[src/rtl/fm_sweep_sched_if.sv]
// Control/config bus between the register interface and the sweep scheduler,
// plus the scheduler's outputs toward the FM modulator.
interface fm_sweep_sched_if #(
  parameter int DWELL_W = 32
);
  logic [63:0]        cfg_start_w64;
  logic [63:0]        cfg_stop_w64;
  logic [63:0]        cfg_step_w64;
  logic [DWELL_W-1:0] cfg_dwell;
  logic [1:0]         cfg_mode;
  logic               cmd_start;
  logic               cmd_abort;
  logic [11:0]        modu_in_w12;
  logic               modu_valid;
  logic [63:0]        freq_ctrl_car;
  logic [11:0]        dac_modu_w12;
  logic               hop_stb;
  logic               busy;
  logic               done;

  modport master (
    output cfg_start_w64, cfg_stop_w64, cfg_step_w64, cfg_dwell, cfg_mode,
    output cmd_start, cmd_abort, modu_in_w12, modu_valid,
    input  freq_ctrl_car, dac_modu_w12, hop_stb, busy, done
  );

  modport slave (
    input  cfg_start_w64, cfg_stop_w64, cfg_step_w64, cfg_dwell, cfg_mode,
    input  cmd_start, cmd_abort, modu_in_w12, modu_valid,
    output freq_ctrl_car, dac_modu_w12, hop_stb, busy, done
  );
endinterface

[src/rtl/fm_sweep_sched.sv]
// Carrier sweep/hop scheduler with modulation gating toward the FM modulator.
// Define FM_SWEEP_TRIANGLE_EN to build triangle (bounce) mode; otherwise mode 10 acts as sawtooth.
module fm_sweep_sched #(
  parameter int DWELL_W = 32
) (
  input  logic                clk,
  input  logic                rst,
  fm_sweep_sched_if.slave     bus
);

  typedef enum logic [1:0] {S_IDLE, S_LOAD, S_DWELL, S_DONE} state_t;

  state_t             state_q, state_d;
  logic [63:0]        freq_q, freq_d;
  logic [DWELL_W-1:0] cnt_q, cnt_d;
  logic               hop_q, hop_d;
  logic               done_q, done_d;
  logic [11:0]        dac_q, dac_d;

  logic [63:0]        start_q, start_d;
  logic [63:0]        end_q, end_d;
  logic [63:0]        step_q, step_d;
  logic [DWELL_W-1:0] dlen_q, dlen_d;
  logic [1:0]         mode_q, mode_d;
  logic               up_q, up_d;

  logic               busy;
  logic               is_single;
  logic               is_tri;

  // Saturating step toward endpoint e; the 65-bit sum keeps the up-sweep from wrapping.
  function automatic logic [63:0] next_point(input logic [63:0] p, input logic [63:0] e,
                                             input logic [63:0] s, input logic up);
    logic [64:0] sum;
    sum = {1'b0, p} + {1'b0, s};
    if (s == 64'd0)
      next_point = e;
    else if (up)
      next_point = (sum >= {1'b0, e}) ? e : sum[63:0];
    else
      next_point = ((p - e) <= s) ? e : (p - s);
  endfunction

  assign busy      = (state_q == S_LOAD) || (state_q == S_DWELL);
  assign is_single = (mode_q == 2'b00) || (mode_q == 2'b11);
`ifdef FM_SWEEP_TRIANGLE_EN
  assign is_tri    = (mode_q == 2'b10);
`else
  assign is_tri    = 1'b0;
`endif

  always_comb begin
    state_d = state_q;
    freq_d  = freq_q;
    cnt_d   = cnt_q;
    hop_d   = 1'b0;
    done_d  = 1'b0;
    start_d = start_q;
    end_d   = end_q;
    step_d  = step_q;
    dlen_d  = dlen_q;
    mode_d  = mode_q;
    up_d    = up_q;
    case (state_q)
      S_IDLE, S_DONE: begin
        if (bus.cmd_start) begin
          start_d = bus.cfg_start_w64;
          end_d   = bus.cfg_stop_w64;
          step_d  = bus.cfg_step_w64;
          dlen_d  = (bus.cfg_dwell == '0) ? '0 : bus.cfg_dwell - DWELL_W'(1);
          mode_d  = bus.cfg_mode;
          up_d    = (bus.cfg_stop_w64 >= bus.cfg_start_w64);
          state_d = S_LOAD;
        end
      end
      S_LOAD: begin
        freq_d  = start_q;
        cnt_d   = dlen_q;
        hop_d   = 1'b1;
        state_d = S_DWELL;
      end
      S_DWELL: begin
        if (cnt_q != '0) begin
          cnt_d = cnt_q - DWELL_W'(1);
        end else if (freq_q != end_q) begin
          freq_d = next_point(freq_q, end_q, step_q, up_q);
          hop_d  = 1'b1;
          cnt_d  = dlen_q;
        end else if (is_single) begin
          state_d = S_DONE;
          done_d  = 1'b1;
        end else if (is_tri) begin
          // Bounce: the old start becomes the new end and the sweep heads back.
          start_d = end_q;
          end_d   = start_q;
          up_d    = ~up_q;
          freq_d  = next_point(freq_q, start_q, step_q, ~up_q);
          hop_d   = 1'b1;
          cnt_d   = dlen_q;
        end else begin
          freq_d = start_q;
          hop_d  = 1'b1;
          cnt_d  = dlen_q;
        end
      end
      default: state_d = S_IDLE;
    endcase
    if (bus.cmd_abort) begin
      state_d = S_IDLE;
      freq_d  = freq_q;
      cnt_d   = cnt_q;
      hop_d   = 1'b0;
      done_d  = 1'b0;
    end
  end

  // Modulation passes through only while a sweep is running; otherwise zero deviation.
  always_comb begin
    dac_d = 12'd2047;
    if (busy)
      dac_d = bus.modu_valid ? bus.modu_in_w12 : dac_q;
  end

  always_ff @(posedge clk or negedge rst) begin
    if (!rst) begin
      state_q <= S_IDLE;
      freq_q  <= 64'd0;
      cnt_q   <= '0;
      hop_q   <= 1'b0;
      done_q  <= 1'b0;
      dac_q   <= 12'd2047;
    end else begin
      state_q <= state_d;
      freq_q  <= freq_d;
      cnt_q   <= cnt_d;
      hop_q   <= hop_d;
      done_q  <= done_d;
      dac_q   <= dac_d;
    end
  end

  always_ff @(posedge clk) begin
    start_q <= start_d;
    end_q   <= end_d;
    step_q  <= step_d;
    dlen_q  <= dlen_d;
    mode_q  <= mode_d;
    up_q    <= up_d;
  end

  assign bus.freq_ctrl_car = freq_q;
  assign bus.dac_modu_w12  = dac_q;
  assign bus.hop_stb       = hop_q;
  assign bus.busy          = busy;
  assign bus.done          = done_q;

endmodule

[src/flat_wrapper.sv]
// flat-port wrapper written by rule: the top's interface ports become plain ports
module fm_sweep_sched_flat 
#(
  parameter int DWELL_W = 32
)
  (clk, rst, bus_cfg_start_w64, bus_cfg_stop_w64, bus_cfg_step_w64, bus_cfg_dwell, bus_cfg_mode, bus_cmd_start, bus_cmd_abort, bus_modu_in_w12, bus_modu_valid, bus_freq_ctrl_car, bus_dac_modu_w12, bus_hop_stb, bus_busy, bus_done);
  fm_sweep_sched_if #(.DWELL_W(DWELL_W)) bus_i ();
  input  logic clk;
  input  logic rst;
  input wire logic [$bits(bus_i.cfg_start_w64)-1:0] bus_cfg_start_w64;
  input wire logic [$bits(bus_i.cfg_stop_w64)-1:0] bus_cfg_stop_w64;
  input wire logic [$bits(bus_i.cfg_step_w64)-1:0] bus_cfg_step_w64;
  input wire logic [$bits(bus_i.cfg_dwell)-1:0] bus_cfg_dwell;
  input wire logic [$bits(bus_i.cfg_mode)-1:0] bus_cfg_mode;
  input wire logic [$bits(bus_i.cmd_start)-1:0] bus_cmd_start;
  input wire logic [$bits(bus_i.cmd_abort)-1:0] bus_cmd_abort;
  input wire logic [$bits(bus_i.modu_in_w12)-1:0] bus_modu_in_w12;
  input wire logic [$bits(bus_i.modu_valid)-1:0] bus_modu_valid;
  output wire logic [$bits(bus_i.freq_ctrl_car)-1:0] bus_freq_ctrl_car;
  output wire logic [$bits(bus_i.dac_modu_w12)-1:0] bus_dac_modu_w12;
  output wire logic [$bits(bus_i.hop_stb)-1:0] bus_hop_stb;
  output wire logic [$bits(bus_i.busy)-1:0] bus_busy;
  output wire logic [$bits(bus_i.done)-1:0] bus_done;
  assign bus_i.cfg_start_w64 = bus_cfg_start_w64;
  assign bus_i.cfg_stop_w64 = bus_cfg_stop_w64;
  assign bus_i.cfg_step_w64 = bus_cfg_step_w64;
  assign bus_i.cfg_dwell = bus_cfg_dwell;
  assign bus_i.cfg_mode = bus_cfg_mode;
  assign bus_i.cmd_start = bus_cmd_start;
  assign bus_i.cmd_abort = bus_cmd_abort;
  assign bus_i.modu_in_w12 = bus_modu_in_w12;
  assign bus_i.modu_valid = bus_modu_valid;
  assign bus_freq_ctrl_car = bus_i.freq_ctrl_car;
  assign bus_dac_modu_w12 = bus_i.dac_modu_w12;
  assign bus_hop_stb = bus_i.hop_stb;
  assign bus_busy = bus_i.busy;
  assign bus_done = bus_i.done;
  fm_sweep_sched #(.DWELL_W(DWELL_W)) u_core (.clk(clk), .rst(rst), .bus(bus_i));
endmodule
[config.mk]
export PLATFORM = asap7
export DESIGN_NAME = fm_sweep_sched_flat
export DESIGN_NICKNAME = d
export VERILOG_FILES = /design/src/rtl/fm_sweep_sched_if.sv /design/src/rtl/fm_sweep_sched.sv /design/src/flat_wrapper.sv
export SDC_FILE = /design/constraint.sdc
export NUM_CORES = 1
export LEC_CHECK = 0
export ABC_AREA = 1
export BUFFER_PORTS_ARGS = -buffer_cell BUFx2_ASAP7_75t_R
export CAP_MARGIN = 15
export CORE_ASPECT_RATIO = 1.1
export CORE_UTILIZATION = 30
export CORNER = BC
export CTS_CLUSTER_DIAMETER = 10
export DETAILED_ROUTE_END_ITERATION = 8
export GPL_TIMING_DRIVEN = 0
export PLACE_DENSITY = 0.46
export SYNTH_ARGS = -nofsm -noshare
export SYNTH_HDL_FRONTEND = slang
export SYNTH_SLANG_ARGS = --single-unit
[constraint.sdc]
# times in ps, capacitances in fF
create_clock -name clk -period 1050 [get_ports clk]
set_clock_uncertainty 5 [all_clocks]
set_input_delay 52.5 -clock clk [delete_from_list [all_inputs] [get_ports clk]]
set_output_delay 52.5 -clock clk [all_outputs]
set_load 2 [all_outputs]
[asap7_excerpts/config.mk]
# Excerpt of asap7/config.mk
# A value set with ?= is a default, which the design's own settings replace.
export DONT_USE_CELLS          = *x1p*_ASAP7* *xp*_ASAP7*
export DONT_USE_CELLS          += SDF* ICG*
export IO_PLACER_H             ?= M4
export IO_PLACER_V             ?= M5
export MIN_ROUTING_LAYER       ?= M2
export MIN_CLK_ROUTING_LAYER   ?= M4
export MAX_ROUTING_LAYER       ?= M7
[asap7_excerpts/tech.lef]
# Excerpt of asap7/lef/asap7_tech_1x_201209.lef
LAYER M2
  TYPE ROUTING ;
  DIRECTION HORIZONTAL ;
  WIDTH 0.018 ;
  PITCH 0.045 0.036 ;
END M2
LAYER M3
  TYPE ROUTING ;
  DIRECTION VERTICAL ;
  PITCH 0.036 ;
  WIDTH 0.018 ;
END M3
LAYER M4
  TYPE ROUTING ;
  DIRECTION HORIZONTAL ;
  PITCH 0.048 ;
  WIDTH 0.024 ;
END M4
LAYER M5
  TYPE ROUTING ;
  DIRECTION VERTICAL ;
  PITCH 0.048 ;
  WIDTH 0.024 ;
END M5
LAYER M6
  TYPE ROUTING ;
  DIRECTION HORIZONTAL ;
  PITCH 0.064 ;
  WIDTH 0.032 ;
END M6
LAYER M7
  TYPE ROUTING ;
  DIRECTION VERTICAL ;
  PITCH 0.064 ;
  WIDTH 0.032 ;
  TYPE ROUTING ;
  DIRECTION VERTICAL ;
END M7
# Excerpt of asap7/lef/asap7sc7p5t_28_R_1x_220121a.lef
SITE asap7sc7p5t
  CLASS CORE ;
  SIZE 0.054 BY 0.270 ;
END asap7sc7p5t
[asap7_excerpts/setRC.tcl]
# Excerpt of asap7/setRC.tcl
# Resistance in kohm and capacitance in fF, per um of wire. Final timing uses extracted values instead.
set_layer_rc -layer M2 -resistance 4.62311E-02 -capacitance 1.84542E-01
set_layer_rc -layer M3 -resistance 3.63251E-02 -capacitance 1.53955E-01
set_layer_rc -layer M4 -resistance 2.03083E-02 -capacitance 1.89434E-01
set_layer_rc -layer M5 -resistance 1.93005E-02 -capacitance 1.71593E-01
set_layer_rc -layer M6 -resistance 1.18619E-02 -capacitance 1.76146E-01
set_layer_rc -layer M7 -resistance 1.25311E-02 -capacitance 1.47030E-01
set_wire_rc -signal -resistance 3.23151E-02 -capacitance 1.73323E-01
set_wire_rc -clock -resistance 5.13971E-02 -capacitance 1.44549E-01
[asap7_excerpts/cells.lib]
/* Parts of the Liberty data used for synthesis and timing (excerpt, values as in the source). It
   holds, for a selection of cell families, the type with the most instances after synthesis of run
   1. Some cells of the worst setup path after synthesis of run 1 are included. Some of that path's
   arcs have their delay table, in full. The other tables are samples, cut to their first index
   points. All files have the units and conditions of the first. Everything else is left out. */
/* asap7/lib/NLDM/asap7sc7p5t_INVBUF_RVT_FF_nldm_220122.lib.gz */
library (asap7sc7p5t_INVBUF_RVT_FF_nldm_211120) {
  delay_model : table_lookup;
  capacitive_load_unit (1,ff);
  leakage_power_unit : "1pW";
  time_unit : "1ps";
  voltage_unit : "1V";
  input_threshold_pct_fall : 50;
  input_threshold_pct_rise : 50;
  nom_temperature : 0;
  nom_voltage : 0.77;
  output_threshold_pct_fall : 50;
  output_threshold_pct_rise : 50;
  slew_lower_threshold_pct_fall : 10;
  slew_lower_threshold_pct_rise : 10;
  slew_upper_threshold_pct_fall : 90;
  slew_upper_threshold_pct_rise : 90;
  operating_conditions (PVT_0P77V_0C) {
    process : 1;
    temperature : 0;
    voltage : 0.77;
  }
  cell (INVx1_ASAP7_75t_R) {
    area : 0.04374;
    leakage_power () {
      value : 32.6162;
    }
    pin (Y) {
      direction : output;
      function : "!A";
      max_capacitance : 46.08;
    }
    pin (A) {
      direction : input;
      capacitance : 0.683716;
    }
  }
}
/* asap7/lib/NLDM/asap7sc7p5t_SIMPLE_RVT_FF_nldm_211120.lib.gz */
library (asap7sc7p5t_SIMPLE_RVT_FF_nldm_250407) {
  lu_table_template (delay_template_7x7) {
    variable_1 : input_net_transition;
    variable_2 : total_output_net_capacitance;
  }
  power_lut_template (power_template_7x7) {
    variable_1 : input_transition_time;
    variable_2 : total_output_net_capacitance;
  }
  cell (NAND2x1_ASAP7_75t_R) {
    area : 0.08748;
    cell_leakage_power : 73.0228;
    leakage_power () {
      value : 73.0228;
    }
    pin (Y) {
      direction : output;
      function : "(!A) + (!B)";
      max_capacitance : 46.08;
      timing () {
        related_pin : "A";
        timing_sense : negative_unate;
        timing_type : combinational;
        cell_fall (delay_template_7x7) {
          index_1 ("5, 10, 20, 40, 80, 160, 320");
          index_2 ("0.72, 1.44, 2.88, 5.76, 11.52, 23.04, 46.08");
          values ( \
            "5.66927, 7.16922, 10.1039, 15.9125, 27.5107, 50.6501, 96.9405", \
            "6.52672, 8.19198, 11.166, 17.006, 28.6087, 51.7564, 98.1068", \
            "7.63134, 9.55224, 12.9468, 19.0134, 30.6546, 53.8143, 100.117", \
            "8.94421, 11.3913, 15.4823, 22.4075, 34.6387, 57.8623, 104.193", \
            "9.953, 13.2663, 18.6856, 27.2252, 41.2865, 65.868, 112.31", \
            "9.6086, 14.2916, 21.6946, 33.1222, 50.7565, 79.1378, 128.274", \
            "6.20106, 12.6839, 22.9249, 38.5928, 61.92, 97.5273, 154.559" \
          );
        }
      }
      internal_power () {
        related_pin : "B";
        rise_power (power_template_7x7) {
          index_1 ("5, 10, 20");
          index_2 ("0.72, 1.44");
          values ( \
            "0.258992, 0.283162", \
            "0.236216, 0.257186", \
            "0.228164, 0.240709" \
          );
        }
      }
    }
    pin (A) {
      direction : input;
      capacitance : 1.07898;
    }
    pin (B) {
      direction : input;
      capacitance : 1.08055;
    }
  }
  cell (NOR2x1_ASAP7_75t_R) {
    area : 0.08748;
    cell_leakage_power : 45.8729;
    leakage_power () {
      value : 45.8729;
    }
    pin (Y) {
      direction : output;
      function : "(!A * !B)";
      max_capacitance : 46.08;
    }
    pin (A) {
      direction : input;
      capacitance : 1.08944;
    }
    pin (B) {
      direction : input;
      capacitance : 1.10419;
    }
  }
  cell (NOR2x2_ASAP7_75t_R) {
    area : 0.1458;
    pin (Y) {
      direction : output;
      function : "(!A * !B)";
      max_capacitance : 92.16;
      timing () {
        related_pin : "A";
        timing_sense : negative_unate;
        timing_type : combinational;
        cell_fall (delay_template_7x7) {
          index_1 ("5, 10, 20, 40, 80, 160, 320");
          index_2 ("1.44, 2.88, 5.76, 11.52, 23.04, 46.08, 92.16");
          values ( \
            "6.93264, 8.73211, 12.1946, 18.9811, 32.4361, 59.2911, 112.931", \
            "8.44666, 10.2645, 13.7471, 20.5541, 34.041, 60.8854, 114.546", \
            "10.7156, 13.02, 16.8879, 23.7455, 37.2477, 64.1424, 117.774", \
            "13.7775, 16.8085, 21.8272, 29.9906, 43.7167, 70.5953, 124.258", \
            "17.9366, 21.8517, 28.4557, 39.1611, 55.9979, 83.5882, 137.283", \
            "23.6692, 28.6913, 37.2894, 51.4539, 73.5418, 107.884, 163.325", \
            "31.7071, 38.2692, 49.5177, 67.7089, 96.9505, 142.348, 211.687" \
          );
        }
      }
    }
    pin (A) {
      direction : input;
      capacitance : 2.10831;
    }
    pin (B) {
      direction : input;
      capacitance : 2.22658;
    }
  }
}
# == Word-level counts from Yosys, hierarchy flattened ==
# Cells that the tools add are included.
# totals
register_bits,339
output_inout_bits,79
# op_classes
add_sub_neg,5
n_lt_le_gt_ge,3
n_eq_ne,13
n_mux,30
n_bitwise,1
reduce_logical,13
# ops
cell,count
$mux W64,7
$pmux W64 S2,1
$sub A64 B64 Y64,2
$mux W32,3
$add A64 B64 Y65,1
$ge A65 B64 Y1,1
$ge A64 B64 Y1,1
$le A64 B64 Y1,1
$logic_not A64 Y1,1
$ne A64 B64 Y1,1
$pmux W32 S2,1
$sub A32 B1 Y32 const B,2
$logic_not A32 Y1,1
$reduce_bool A32 Y1,1
$mux W12,2
$ne A3 B3 Y1 const B,4
$mux W2,5
$mux W1,9
$reduce_and A4 Y1,2
$eq A2 B2 Y1 const B,3
$pmux W2 S3,1
$logic_not A2 Y1,2
$ne A2 B2 Y1 const B,2
$ne A4 B4 Y1 const B,1
9 further kinds,10

# == Depth between registers and ports, before layout ==
# Gate-level depths: netlist of run 1.
# depth
word_depth,8
ltp_mapped,31
ltp_nobuf,29

# == Least setup slack after synthesis of run 1 ==
# Ideal clock, no wire load.
# synth_path
path_type,reg2reg
start,"register u_core.freq_q[1], in the netlist u_core.bus.freq_ctrl_car[1]"
end,"register u_core.freq_q[54], in the netlist u_core.bus.freq_ctrl_car[54]"
setup_ps,15.1
arrival_time_ps,480.3
t_required_ps,1029.9
setup_slack_ps,549.6
path_stages_with_launch,30
period_less_slack_ps,500.4
path_cell_list,DFFASRHQNx1 -> BUFx2 -> INVx1 -> FAx1 -> INVx1 -> NAND2x1 -> AOI21x1 -> NAND2x1 -> NAND2x1 -> AND2x2 -> OAI21x1 -> AOI21x1 -> NOR2x1 -> NAND2x1 -> AOI21x1 -> INVx1 -> NAND2x1 -> NOR2x1 -> NAND2x1 -> NOR2x2 -> NAND2x1 -> NAND2x1 -> NAND2x1 -> NAND2x1 -> OAI21x1 -> BUFx6f -> NOR2x1 -> OAI21x1 -> AOI21x1 -> OAI21x1
# synth_via
elab_chain_cells,8
elab_cells_between_ends,15
cone_classes,add/sub (3); order compare (2); eq/ne (2); mux (7); reduce/logical (1)
# synth_lines
element,line,text
from (decl),fm_sweep_sched.sv:14,"logic [63:0] freq_q, freq_d;"
from (signal assigned),fm_sweep_sched.sv:134,freq_q <= freq_d;
$add A64 B64 Y65 or $sub A64 B64 Y64 (tied branches),"fm_sweep_sched.sv:35, fm_sweep_sched.sv:41",
$ge A65 B64 Y1 or $le A64 B64 Y1 (tied branches),"fm_sweep_sched.sv:39, fm_sweep_sched.sv:41",
"$mux W64, on equally long branches","fm_sweep_sched.sv:39, fm_sweep_sched.sv:41",
$mux W64,fm_sweep_sched.sv:38,else if (up)
$mux W64,fm_sweep_sched.sv:36,if (s == 64'd0)
$mux W64,fm_sweep_sched.sv:85,end else if (freq_q != end_q) begin
$mux W64,fm_sweep_sched.sv:83,if (cnt_q != '0) begin
$pmux W64 S2,fm_sweep_sched.sv:64,case (state_q)
# Parallel ways exist; a longest one is shown, timed or not. The select of a mux whose other input is x is not followed.
# A chain may end at the register's enable or synchronous reset.

# == Worst setup path in the final report of run 1 ==
# layout_path
start,"register u_core.freq_q[1], in the netlist u_core.bus.freq_ctrl_car[1]"
end,"register u_core.freq_q[24], in the netlist u_core.bus.freq_ctrl_car[24]"
# Same word-level chain as after synthesis.

# == The excerpt's cells in the synthesized netlist of run 1 ==
# synth_cell_usage
cell_type,count,total_area_um2
NAND2x1,1011,88.442
NOR2x1,904,79.082
INVx1,823,35.998
NOR2x2,25,3.645
types not in the excerpt (47),3675,486.899
total,6438,694.066

# == Slew, load and delay along the worst setup path after synthesis of run 1 ==
# Ideal clock, no wire load.
# synth_path_start
path_type,reg2reg
launch_clk_at_ps,0.0
# synth_path_arcs
cell_type,arc,edges,input_slew_ps,fanout,load_cap_fF,cell_delay_ps,t_out_ps
DFFASRHQNx1,CLK -> QN,rise -> rise,0.0,1,0.58,34.7,34.7
BUFx2,A -> Y,rise -> rise,12.5,7,6.27,22.1,56.9
INVx1,A -> Y,rise -> fall,21.5,6,10.25,32.0,88.9
FAx1,A -> CON,fall -> rise,52.2,4,4.12,43.0,131.8
INVx1,A -> Y,rise -> fall,66.1,1,1.05,12.8,144.7
NAND2x1,A -> Y,fall -> rise,17.4,1,1.09,12.7,157.4
AOI21x1,A2 -> Y,rise -> fall,14.0,3,3.16,12.8,170.2
NAND2x1,B -> Y,fall -> rise,20.3,2,2.30,15.6,185.7
NAND2x1,B -> Y,rise -> fall,20.1,2,1.55,10.3,196.0
AND2x2,A -> Y,fall -> fall,13.3,3,3.26,20.4,216.4
OAI21x1,A2 -> Y,fall -> rise,11.6,2,2.17,12.9,229.3
AOI21x1,A2 -> Y,rise -> fall,21.4,5,5.58,19.1,248.4
[6 not listed],-,-,-,-,-,-,-
NAND2x1,B -> Y,fall -> rise,12.9,1,2.04,12.5,327.7
NOR2x2,A -> Y,rise -> fall,18.9,3,3.55,13.6,341.3
NAND2x1,A -> Y,fall -> rise,16.6,1,1.08,12.5,353.7
NAND2x1,B -> Y,rise -> fall,13.8,1,1.08,7.7,361.5
NAND2x1,B -> Y,fall -> rise,9.7,1,1.08,8.8,370.2
NAND2x1,A -> Y,rise -> fall,13.9,1,1.08,7.8,378.1
OAI21x1,A2 -> Y,fall -> rise,9.1,9,10.39,33.3,411.4
BUFx6f,A -> Y,rise -> rise,65.7,10,18.47,29.8,441.2
NOR2x1,B -> Y,rise -> fall,23.1,1,1.22,11.1,452.3
OAI21x1,A1 -> Y,fall -> rise,12.2,1,1.09,10.7,463.0
AOI21x1,A2 -> Y,rise -> fall,13.8,1,1.08,8.3,471.2
OAI21x1,A2 -> Y,fall -> rise,12.7,1,0.62,9.0,480.3
# synth_capture
arrival_time_ps,480.3
t_required_ps,1029.9
setup_slack_ps,549.6

==> impl_metrics.toml, run 1 <==
[cts]
cts_resized = 0
htreeDepth = 2
cts_sinks = 339
cts_tree = "done"
insertion_delay_ps = 78
cts_setup_buffers = 0
cts.root.buffer_cell = "BUFx16f"
hold_buffers = 650
cts_made_buffers = 34
path_clk_slew_ps = 17
cts.path.max_buffers = 3

[routing]
wl_m2_um = 10150
vias_per_cell = 7.437
via_count = 59860
drcViolationCount = 0
drt_iter0_markers = 703
routed_wl_um = 25880
wl_m3_um = 13080
wl_m4_um = 1860
ant_nets = 0
wl_per_cell_um = 3.216
dr.pass1.iters = 5

[finish]
nFillCells = 12330
layout_common_cells = "BUFx2 (1175), NAND2x1 (1011), NOR2x1 (904)"
layout-drive-gt1-share_pct = 29.37
fin_util_pct = 34.99
nets = 7804
num_antenna_cells = 0
area_growth_pct = 15.94
final_common_cell = "BUFx2"

[sta]
tns_ps = 0
hold_viol_final = 0
timing.slew.headroom_pct = 45.82
finalCritPeriodShare_pct = 61.29
drv_slew = 0
period_needed_ps = 643.5
rsz0062_at_grt = "false"
finalSetupViolCount = 0
tightest_slew_ps = 173.4
fmax_mhz = 1554

[setup_path]
cp_top_family = "compound AO/OA/AOI/OAI gates"
worst_path_max_delay_cell = "OAI21x1"
crit_required_ps = 1102
critPathBufInv = 3
crit_chain = "BUFx2 -> INVx1 -> FAx1 -> NOR3x1 -> OAI21x1 -> AOI21x1 -> OAI21x1 -> AOI21x1 -> NOR2x1 -> NAND2x1 -> AOI21x1 -> NOR2x1 -> NAND3x1 -> NOR2x2 -> NAND2x1 -> NAND2x1 -> NAND2x1 -> NAND2x1 -> OAI21x1 -> BUFx4f -> AOI21x1 -> AOI21x1 -> AOI21x1 -> OAI21x1"
start_kind = "register"
worstSetupEndpointType = "register"
path_class = "reg -> reg"
cp.arrival_ps = 696
critPathMaxStageDelay_ps = 49
crit_top_cell = "AOI21x1"
cp_max_fo = 10

[pwr]
vdd_drop_max_mv = 4.266
p_leak_nw = 486.6
power_density_nw_per_um2 = 12040

[logic_synthesis]
ys_types = 51
synth_area_leader_cell = "NAND2x1"
synth_flop_cell = "DFFHQNx1"
syn_inst = 6438
synth.top_cell.area_share_pct = 12.74
yosysSeqAreaShare_pct = 15.65
syn_avg_cell_area_um2 = 0.1078
synth_area_um2 = 694.1
async_reset_ff_share_pct = 33.04
ys_ff_latch = 339
yosys_warnings = 1
yosys-top-cells-area = "NAND2x1 (13%), NOR2x1 (11%), AOI21x1 (11%)"

[die]
die_w_um = 47.86
ios = 322
coreArea_um2 = 2300
die_y_um = 52.45
start_util_pct = 30.18
num_rows = 186
die-area_um2 = 2510

[grt]
grt_pass1_vias = 53840
grt_max_degree = 39
grt_usage_pct = 12.02
grt_pass1_wl_um = 35480
globalRouteOverflowTotal = 0

[run]
cap_violations = 0

[placement]
hpwl_um = 22100
portBuffers = 320
place.gp.congestion = 0.6605

[run_status]
status = "finished, final reports clean"

[worst_hold_path]
min_path_type = "in -> reg"
[cell type report]
| cell class | count | area, µm² | share of cell area [%] |
|---|---|---|---|
| clock buffer | 37 | 14.55 | 1.808 |
| tie | 112 | 4.899 | 0.6088 |
| multi-input combinational | 4906 | 519.6 | 64.57 |
| sequential | 339 | 108.7 | 13.50 |
| buffer | 318 | 26.70 | 3.318 |
| timing repair buffer | 972 | 71.37 | 8.869 |
| clock inverter | 25 | 6.269 | 0.7791 |
| inverter | 874 | 39.06 | 4.854 |
| tap | 466 | 13.59 | 1.689 |
[tightest hold or removal path, stage by stage]
cell    delay (ps)
BUFx2           11
BUFx2           13
BUFx2           13
AO21x1          14
[worst paths after layout]
check                                            start                           end  slack, ps  cells past startpoint
hold reg to reg                      u_core.state_q[0]             u_core.state_q[0]         38                      1
hold / removal                    bus_cfg_stop_w64[56]              u_core.end_q[56]         11                      4
setup reg to reg           u_core.bus.freq_ctrl_car[1]  u_core.bus.freq_ctrl_car[24]        406                     24
min in group asynchronous                          rst              u_core.cnt_q[27]         26                      5
setup / recovery           u_core.bus.freq_ctrl_car[1]  u_core.bus.freq_ctrl_car[24]        406                     24
max in group asynchronous                          rst    u_core.bus.dac_modu_w12[4]        929                      5
[per-stage QoR]
step           total power, mW  hold slack [ps]  setup WS [ps]  area [µm²]  instances
2_1_floorplan            7.603            21.71          549.6       698.9       6549
3_3_place_gp             8.779            36.96          422.5       735.8       7335
3_5_place_dp             8.810            37.54          423.4       736.5       7337
4_1_cts                  9.660         0.006183          421.2       804.7       8049
5_1_grt                  10.00            7.246          389.2       804.7       8049
6_report                 9.690            11.18          406.5       804.7       8049
[per-layer routing]
metal  global-route usage (%)  vias up  share of wire, %
M1                          -    22680                 -
M2                      26.96    34040                39
M3                      25.84     2740                51
M4                      2.833      396               7.2
M5                      2.420        0               3.1
M6                          0        0                 0
M7                          0        -                 0
[cell usage after synthesis (all sizes together) (4+ instances only)]
master	n
OR2	25
AND4	17
AOI221	6
XOR2	295
OAI21	604
NOR3	59
AOI22	8
XNOR2	83
AOI21	668
BUF	318
AOI211	7
OR3	8
OR5	11
AO221	11
INV	874
DFFASRHQN	112
AO21	547
AND2	247
OA22	4
NOR2	929
AND5	5
MAJ	40
DFFHQN	227
OA21	69
AO22	16
OR4	14
AND3	52
OA211	10
NAND3	128
NAND2	1035
FA	4
[kinds of logic (layout without fill, tap and decap cells)]
logic type	after synthesis	after routing	share of synthesized area, %
and+or+nand+nor	2530	2530	34.57
adders and majority gates	44	44	0.8739
AOI/OAI and AO/OA	1954	1954	30.67
DFF	339	339	15.65
buffers and inverters	1192	2226	9.474
xor gates and xnor gates	378	378	8.749
other	1	112	0.006302
[power breakdown]
group          total (mW)  leakage (nW)  internal, mW  switching (mW)
clock network       0.735          18.7         0.448           0.287
registers           0.819          48.0         0.713           0.106
logic                8.14           420          3.01            5.13
total                9.69           487          4.17            5.52
[state kept, by name, indices dropped and copies added, names as in the netlist, 12 cells and up]
signal,flops
u_core.dlen_q,32
u_core.bus.dac_modu_w12,12
u_core.start_q,64
u_core.step_q,64
u_core.end_q,64
u_core.cnt_q,32
u_core.bus.freq_ctrl_car,64
No activity file was read; power rests on OpenSTA's default activity.
==> run 2, diff against run 1 <==
ABC_AREA = 0   (was 1)
PLACE_DENSITY = 0.48   (was 0.46)
clock period = 580 ps   (was 1050 ps; I/O delays follow)
==> run 2 against run 1 <==
The flow now finishes with violations (negative setup slack). Sequential share of layout area rose by 1.6 points. Worst setup slack got worse by 420 ps. Via count fell by 4.8%. Synthesized cell count fell by 24%. Critical path type unchanged. Hold slack improved by 0.073 ps. Synthesized area fell by 17%. Maximum frequency rose by 8.8%.
==> impl_metrics.toml, run 2 <==
[logic_synthesis]
yosysMostFrequentCell = "AO21x1"
async_reset_ff_share_pct = 33.04
synth_area_leader_cell = "DFFHQNx1"
synth_common_cells = "AO21x1 (502), AND2x2 (389), INVx1 (350)"
ys_ff_latch = 339
yosysSeqAreaShare_pct = 18.88
synth_flop_cell = "DFFHQNx1"
synth.top_cell.area_share_pct = 11.50
yosys-top-cells-area = "DFFHQNx1 (12%), XNOR2x2 (8.7%), AO21x1 (7.6%)"
yosys_warnings = 1
syn_inst = 4888
synth_area_um2 = 575.5
syn_avg_cell_area_um2 = 0.1177
ys_types = 46

[die]
num_rows = 169
die-area_um2 = 2098
die_y_um = 47.93
coreArea_um2 = 1902
die_w_um = 43.76
start_util_pct = 30.25
ios = 322

[sta]
tns_ps = -148.7
timing.slew.headroom_pct = 44.60
holdWs_ps = 11.26
fmax_mhz = 1691
drv_slew = 0
finalCritPeriodShare_pct = 102.0
hold_viol_final = 0
finalSetupViolCount = 28
finalWorstSetupSlack_ps = -11.37
rsz0062_at_grt = "true"
tightest_slew_ps = 177.3
period_needed_ps = 591.4

[worst_hold_path]
min_path_type = "in -> reg"
min_path_cells = 6

[pwr]
p_sw_mw = 6.766
pwr-share-clk_pct = 8.6
vdd_drop_max_mv = 7.823
power_density_nw_per_um2 = 20200
p_leak_nw = 471.5
intPower_mw = 7.807
power_frac_seq_pct = 9.9
sw_frac_of_total_pct = 46.43
power_frac_comb_pct = 81.5

[finish]
fin_util_pct = 37.92
multi_input_area_um2 = 429.1
nets = 6667
num_antenna_cells = 0
final_common_cell = "BUFx2"
nFillCells = 9945
area_growth_pct = 25.34
layout_common_cells = "BUFx2 (1615), AO21x1 (493), AND2x2 (386)"
layout-drive-gt1-share_pct = 54.32
regArea_um2 = 108.7

[placement]
place.gp.congestion = 0.6759
hpwl_um = 20010
dp_slack_ps = -107.2
portBuffers = 320

[cts]
insertion_delay_ps = 83
htreeDepth = 1
cts_sinks = 339
cts.root.buffer_cell = "BUFx16f"
cts_tree = "done"
cts_made_buffers = 29
path_clk_slew_ps = 17
cts.path.max_buffers = 3

[grt]
grt_max_degree = 44
grt_pass1_wl_um = 33900
globalRouteOverflowTotal = 0
grt_usage_pct = 13.75
grt_pass1_vias = 48670

[routing]
wl_per_cell_um = 3.685
drcViolationCount = 0
wl_m2_um = 9412
wl_m3_um = 12500
vias_per_cell = 8.296
drt_iter0_markers = 1168
routed_wl_um = 25300
ant_nets = 0
wl_m4_um = 2555
via_count = 56960
dr.pass1.iters = 8

[setup_path]
start_kind = "register"
crit_top_cell = "BUFx6f"
cp_max_fo = 10
cp_top_family = "compound AO/OA/AOI/OAI gates"
cp.depth = 24
crit_required_ps = 630
worstSetupEndpointType = "register"
worst_path_max_delay_cell = "DFFASRHQNx1"
critPathMaxStageDelay_ps = 43
critPathBufInv = 5
cp.arrival_ps = 642
crit_chain = "BUFx6f -> NOR2x1 -> FAx1 -> MAJx2 -> MAJx2 -> OA21x2 -> OA211x2 -> BUFx6f -> OR5x1 -> AND3x2 -> OR2x2 -> XNOR2x2 -> AND4x1 -> AND4x1 -> AO211x2 -> AO211x2 -> AO21x2 -> BUFx6f -> NOR2x2 -> AO21x2 -> BUFx6f -> BUFx12f -> OA211x2 -> OAI21x1"
path_class = "reg -> reg"
ff2ff_path_depth = 24

[run]
cap_violations = 0

[run_status]
violations = "negative setup slack"
status = "complete, but fails checks"
==> run 2: cell types whose count changed after synthesis, sizes merged, moves of 122 or more <==
cell / before / now
AOI21: 668 / 80
XOR2: 295 / 133
OR2: 25 / 147
XNOR2: 83 / 312
NAND2: 1035 / 324
AND2: 247 / 389
OA211: 10 / 187
INV: 874 / 351
OAI21: 604 / 156
MAJ: 40 / 183
NOR2: 929 / 207
OA21: 69 / 219
OR3: 8 / 216
==> run 2: cells by family after synthesis <==
kind of cell	count (synthesis)	synth area share (%)
and+or+nand+nor	1732	27.72
buffers and inverters	692	7.016
xor gates and xnor gates	445	12.40
AOI/OAI and AO/OA	1492	29.66
other	1	0.007601
adders and majority gates	187	4.315
DFF	339	18.88
==> run 2: through the flow <==
| stage | cells | instance area (µm²) | power (mW) |
|---|---|---|---|
| 2_1_floorplan | 4999 | 580.4 | 10.47 |
| 3_3_place_gp | 5742 | 616.0 | 12.24 |
| 3_5_place_dp | 5744 | 616.7 | 12.26 |
| 4_1_cts | 6847 | 716.5 | 14.09 |
| 5_1_grt | 6866 | 721.3 | 14.89 |
| 6_report | 6866 | 721.3 | 14.57 |
==> run 2: cell type report <==
type / count / share of cell area (%)
multi-input cells: 3857 / 59.49
flip-flops and latches: 339 / 15.07
repair buffers: 1391 / 14.39
plain buffers: 339 / 3.768
inverters: 351 / 2.159
clock buffers: 34 / 1.846
well taps: 423 / 1.710
clock inverters: 20 / 0.8834
tie cells: 112 / 0.6792
==> run 2: power by group through the flow <==
stage	logic, mW	registers [mW]	clock network, mW
floorplan	9.03	1.44	0
global placement	10.8	1.48	0
detailed placement	10.8	1.47	0
CTS	11.4	1.44	1.26
global route	12.1	1.46	1.29
finish	11.9	1.45	1.25
==> run 2: worst register-to-register path: stages, from the launching register on <==
cell and delay (ps):
DFFASRHQNx1 43, BUFx6f 18, NOR2x1 14, FAx1 18, MAJx2 25, MAJx2 21, OA21x2 24, OA211x2 34
BUFx6f 21, OR5x1 38, AND3x2 21, OR2x2 23, XNOR2x2 23, AND4x1 26, AND4x1 25, AO211x2 23
AO211x2 26, AO21x2 22, BUFx6f 16, NOR2x2 11, AO21x2 22, BUFx6f 16, BUFx12f 20, OA211x2 28
OAI21x1 10
==> run 2: routing by layer <==
metal | part of all wire, % | global-route usage, %
M6 | 0 | 0
M4 | 10 | 3.932
M5 | 3.2 | 2.753
M3 | 49 | 29.05
M2 | 37 | 30.76
M7 | 0.024 | 0.02608
==> run 2: final timing paths <==
kind | startpoint | to | slack [ps]
max | u_core.bus.freq_ctrl_car[0] | u_core.bus.freq_ctrl_car[27] | -11
min | bus_cfg_stop_w64[26] | u_core.end_q[26] | 11
max reg2reg | u_core.bus.freq_ctrl_car[0] | u_core.bus.freq_ctrl_car[27] | -11
min reg2reg | u_core.dlen_q[26] | u_core.dlen_q[26] | 31
max in group asynchronous | rst | u_core.bus.freq_ctrl_car[63] | 431
min in group asynchronous | rst | u_core.bus.freq_ctrl_car[15] | 14
==> run 2: what timing repair did <==
action,4_1_cts,5_1_grt
cloned,1,5
hold buffers,1000,0
setup buffers,50,14
hold endpoints to repair,303,0
gates resized for setup,88,70
pin swaps,31,42
endpoints found under the setup margin,65,63
==> run 3, diff against run 2 <==
CELL_PAD_IN_SITES_DETAIL_PLACEMENT = 1   (was not set)
CELL_PAD_IN_SITES_GLOBAL_PLACEMENT = 2   (was not set)
PLACE_DENSITY = 0.67   (was 0.48)
==> run 3 against run 2 <==
The run still ends with negative setup slack unresolved. Worst setup slack better by 1.9 ps. Critical path type unchanged. First-iteration DRC count is 8.0% lower. Largest power group unchanged. Clock power is 14% higher. Maximum frequency is 0.32% higher. Sequential power hardly changed.
==> impl_metrics.toml, run 3 (synthesized netlist as in run 2, its figures left out) <==
[run_status]
status = "complete, but fails checks"
violations = "negative setup slack"

[sta]
fmax_mhz = 1696
rsz0062_at_grt = "true"
timing.slew.headroom_pct = 59.25
period_needed_ps = 589.5
hold_viol_final = 0
finalCritPeriodShare_pct = 101.6
holdWs_ps = 11.38
tightest_slew_ps = 130.4
finalSetupViolCount = 37
finalWorstSetupSlack_ps = -9.457
drv_slew = 0

[pwr]
vdd_drop_max_mv = 7.946
p_sw_mw = 6.811
p_leak_nw = 469.8
power_frac_comb_pct = 80.5
pwr-share-clk_pct = 9.6
p_total_mw = 14.72
intPower_mw = 7.907
power_frac_seq_pct = 9.8
sw_frac_of_total_pct = 46.27
power_density_nw_per_um2 = 20580

[cts]
cts.path.max_buffers = 3
cts_tree = "done"
cts_made_buffers = 35
path_clk_slew_ps = 15
cts_sinks = 339
htreeDepth = 2
insertion_delay_ps = 73
cts.root.buffer_cell = "BUFx16f"

[routing]
drcViolationCount = 0
drt_iter0_markers = 1074
ant_nets = 0
vias_per_cell = 8.349
via_count = 56460
wl_per_cell_um = 3.876
routed_wl_um = 26210
dr.pass1.iters = 4

[finish]
final_cell_area_um2 = 715.3
num_antenna_cells = 0
final_common_cell = "BUFx2"
fin_util_pct = 37.60
stdcell_count = 6762
layout_common_cells = "BUFx2 (1492), AO21x1 (492), AND2x2 (386)"
nFillCells = 12130
nets = 6560
regArea_um2 = 108.7
multi_input_area_um2 = 428.8
area_growth_pct = 24.30
layout-drive-gt1-share_pct = 53.62

[placement]
place.gp.congestion = 0.6471
hpwl_um = 20820
dp.cells = 5745
dpl-instance-area_um2 = 617.0
portBuffers = 320

[setup_path]
cp.arrival_ps = 638
crit_required_ps = 628
worstSetupEndpointType = "register"
path_class = "reg -> reg"
start_kind = "register"
cp_max_fo = 10
ff2ff_setup_slack_ps = -9

[grt]
globalRouteOverflowTotal = 0
grt_max_degree = 40
grt_pass1_vias = 50200
grt_pass1_wl_um = 35350
grt_usage_pct = 14.40

[worst_hold_path]
min_path_type = "in -> async"

[die]
ios = 322
die_y_um = 47.93
coreArea_um2 = 1902
start_util_pct = 30.25
num_rows = 169
die-area_um2 = 2098
die_w_um = 43.76

[run]
cap_violations = 0
==> run 3: routing by layer <==
layer / global-route usage, % / wire (µm)
M6: 0 / 3
M4: 3.479 / 2173
M3: 30.29 / 12910
M5: 3.778 / 1090
M7: 0.09910 / 21
M2: 32.14 / 10020
==> run 3: stage by stage <==
step	setup WS, ps	setup TNS, ps
after floorplan	3.243	0
after global placement	-113.7	-5219
after detailed placement	-114.9	-5367
after CTS	0.05584	0
after global routing	-10.09	-226.8
final	-9.457	-119.9
==> run 3: path summary, 6_finish.rpt <==
kind | from | end | depth (start not counted)
worst min register to register | u_core.dlen_q[26] | u_core.dlen_q[26] | 1
worst max-delay path | u_core.bus.freq_ctrl_car[8] | u_core.bus.freq_ctrl_car[27] | 21
min in group clk | bus_cfg_stop_w64[49] | u_core.end_q[49] | 5
worst min-delay path | rst | u_core.bus.freq_ctrl_car[15] | 5
max in group asynchronous | rst | u_core.bus.dac_modu_w12[9] | 6
worst max register to register | u_core.bus.freq_ctrl_car[8] | u_core.bus.freq_ctrl_car[27] | 21
==> run 3: power by group through the flow <==
stage | clock network, mW | logic (mW) | registers (mW)
after detailed placement | 0 | 10.9 | 1.47
after global routing | 1.46 | 12.1 | 1.46
final | 1.42 | 11.9 | 1.45
after CTS | 1.43 | 11.5 | 1.45
after global placement | 0 | 10.8 | 1.48
after floorplan | 0 | 9.03 | 1.44
==> run 3: area by class of cell <==
type                    count  area share [%]
plain buffers             338           3.783
multi-input cells        3857           59.94
flip-flops and latches    339           15.20
tie cells                 112          0.6849
clock buffers              41           2.287
well taps                 423           1.724
inverters                 351           2.187
clock inverters            22          0.7766
repair buffers           1279           13.42
==> run 3: repair_timing <==
item                                   CTS  global route
gates cloned                             1             2
setup endpoints to repair               65            63
endpoints found under the hold margin  336             0
resized for setup                      104            54
setup buffers                           47            25
hold buffers                           882             0
pin swaps                               38            61
==> run 3: worst max-delay path: stages, from the launching register on <==
cell and delay [ps]:
DFFASRHQNx1 44, BUFx6f 18, XNOR2x2 31, AND2x4 19
AO32x2 35, AND2x2 21, OR5x1 48, AO31x2 23
BUFx6f 15, AO31x2 19, AO21x1 21, XOR2x2 27
XNOR2x2 22, AND4x1 25, AO221x1 26, AO21x2 22
AOI21x1 21, BUFx6f 22, BUFx12f 17, OR3x1 23
OA211x2 28, OAI21x1 10
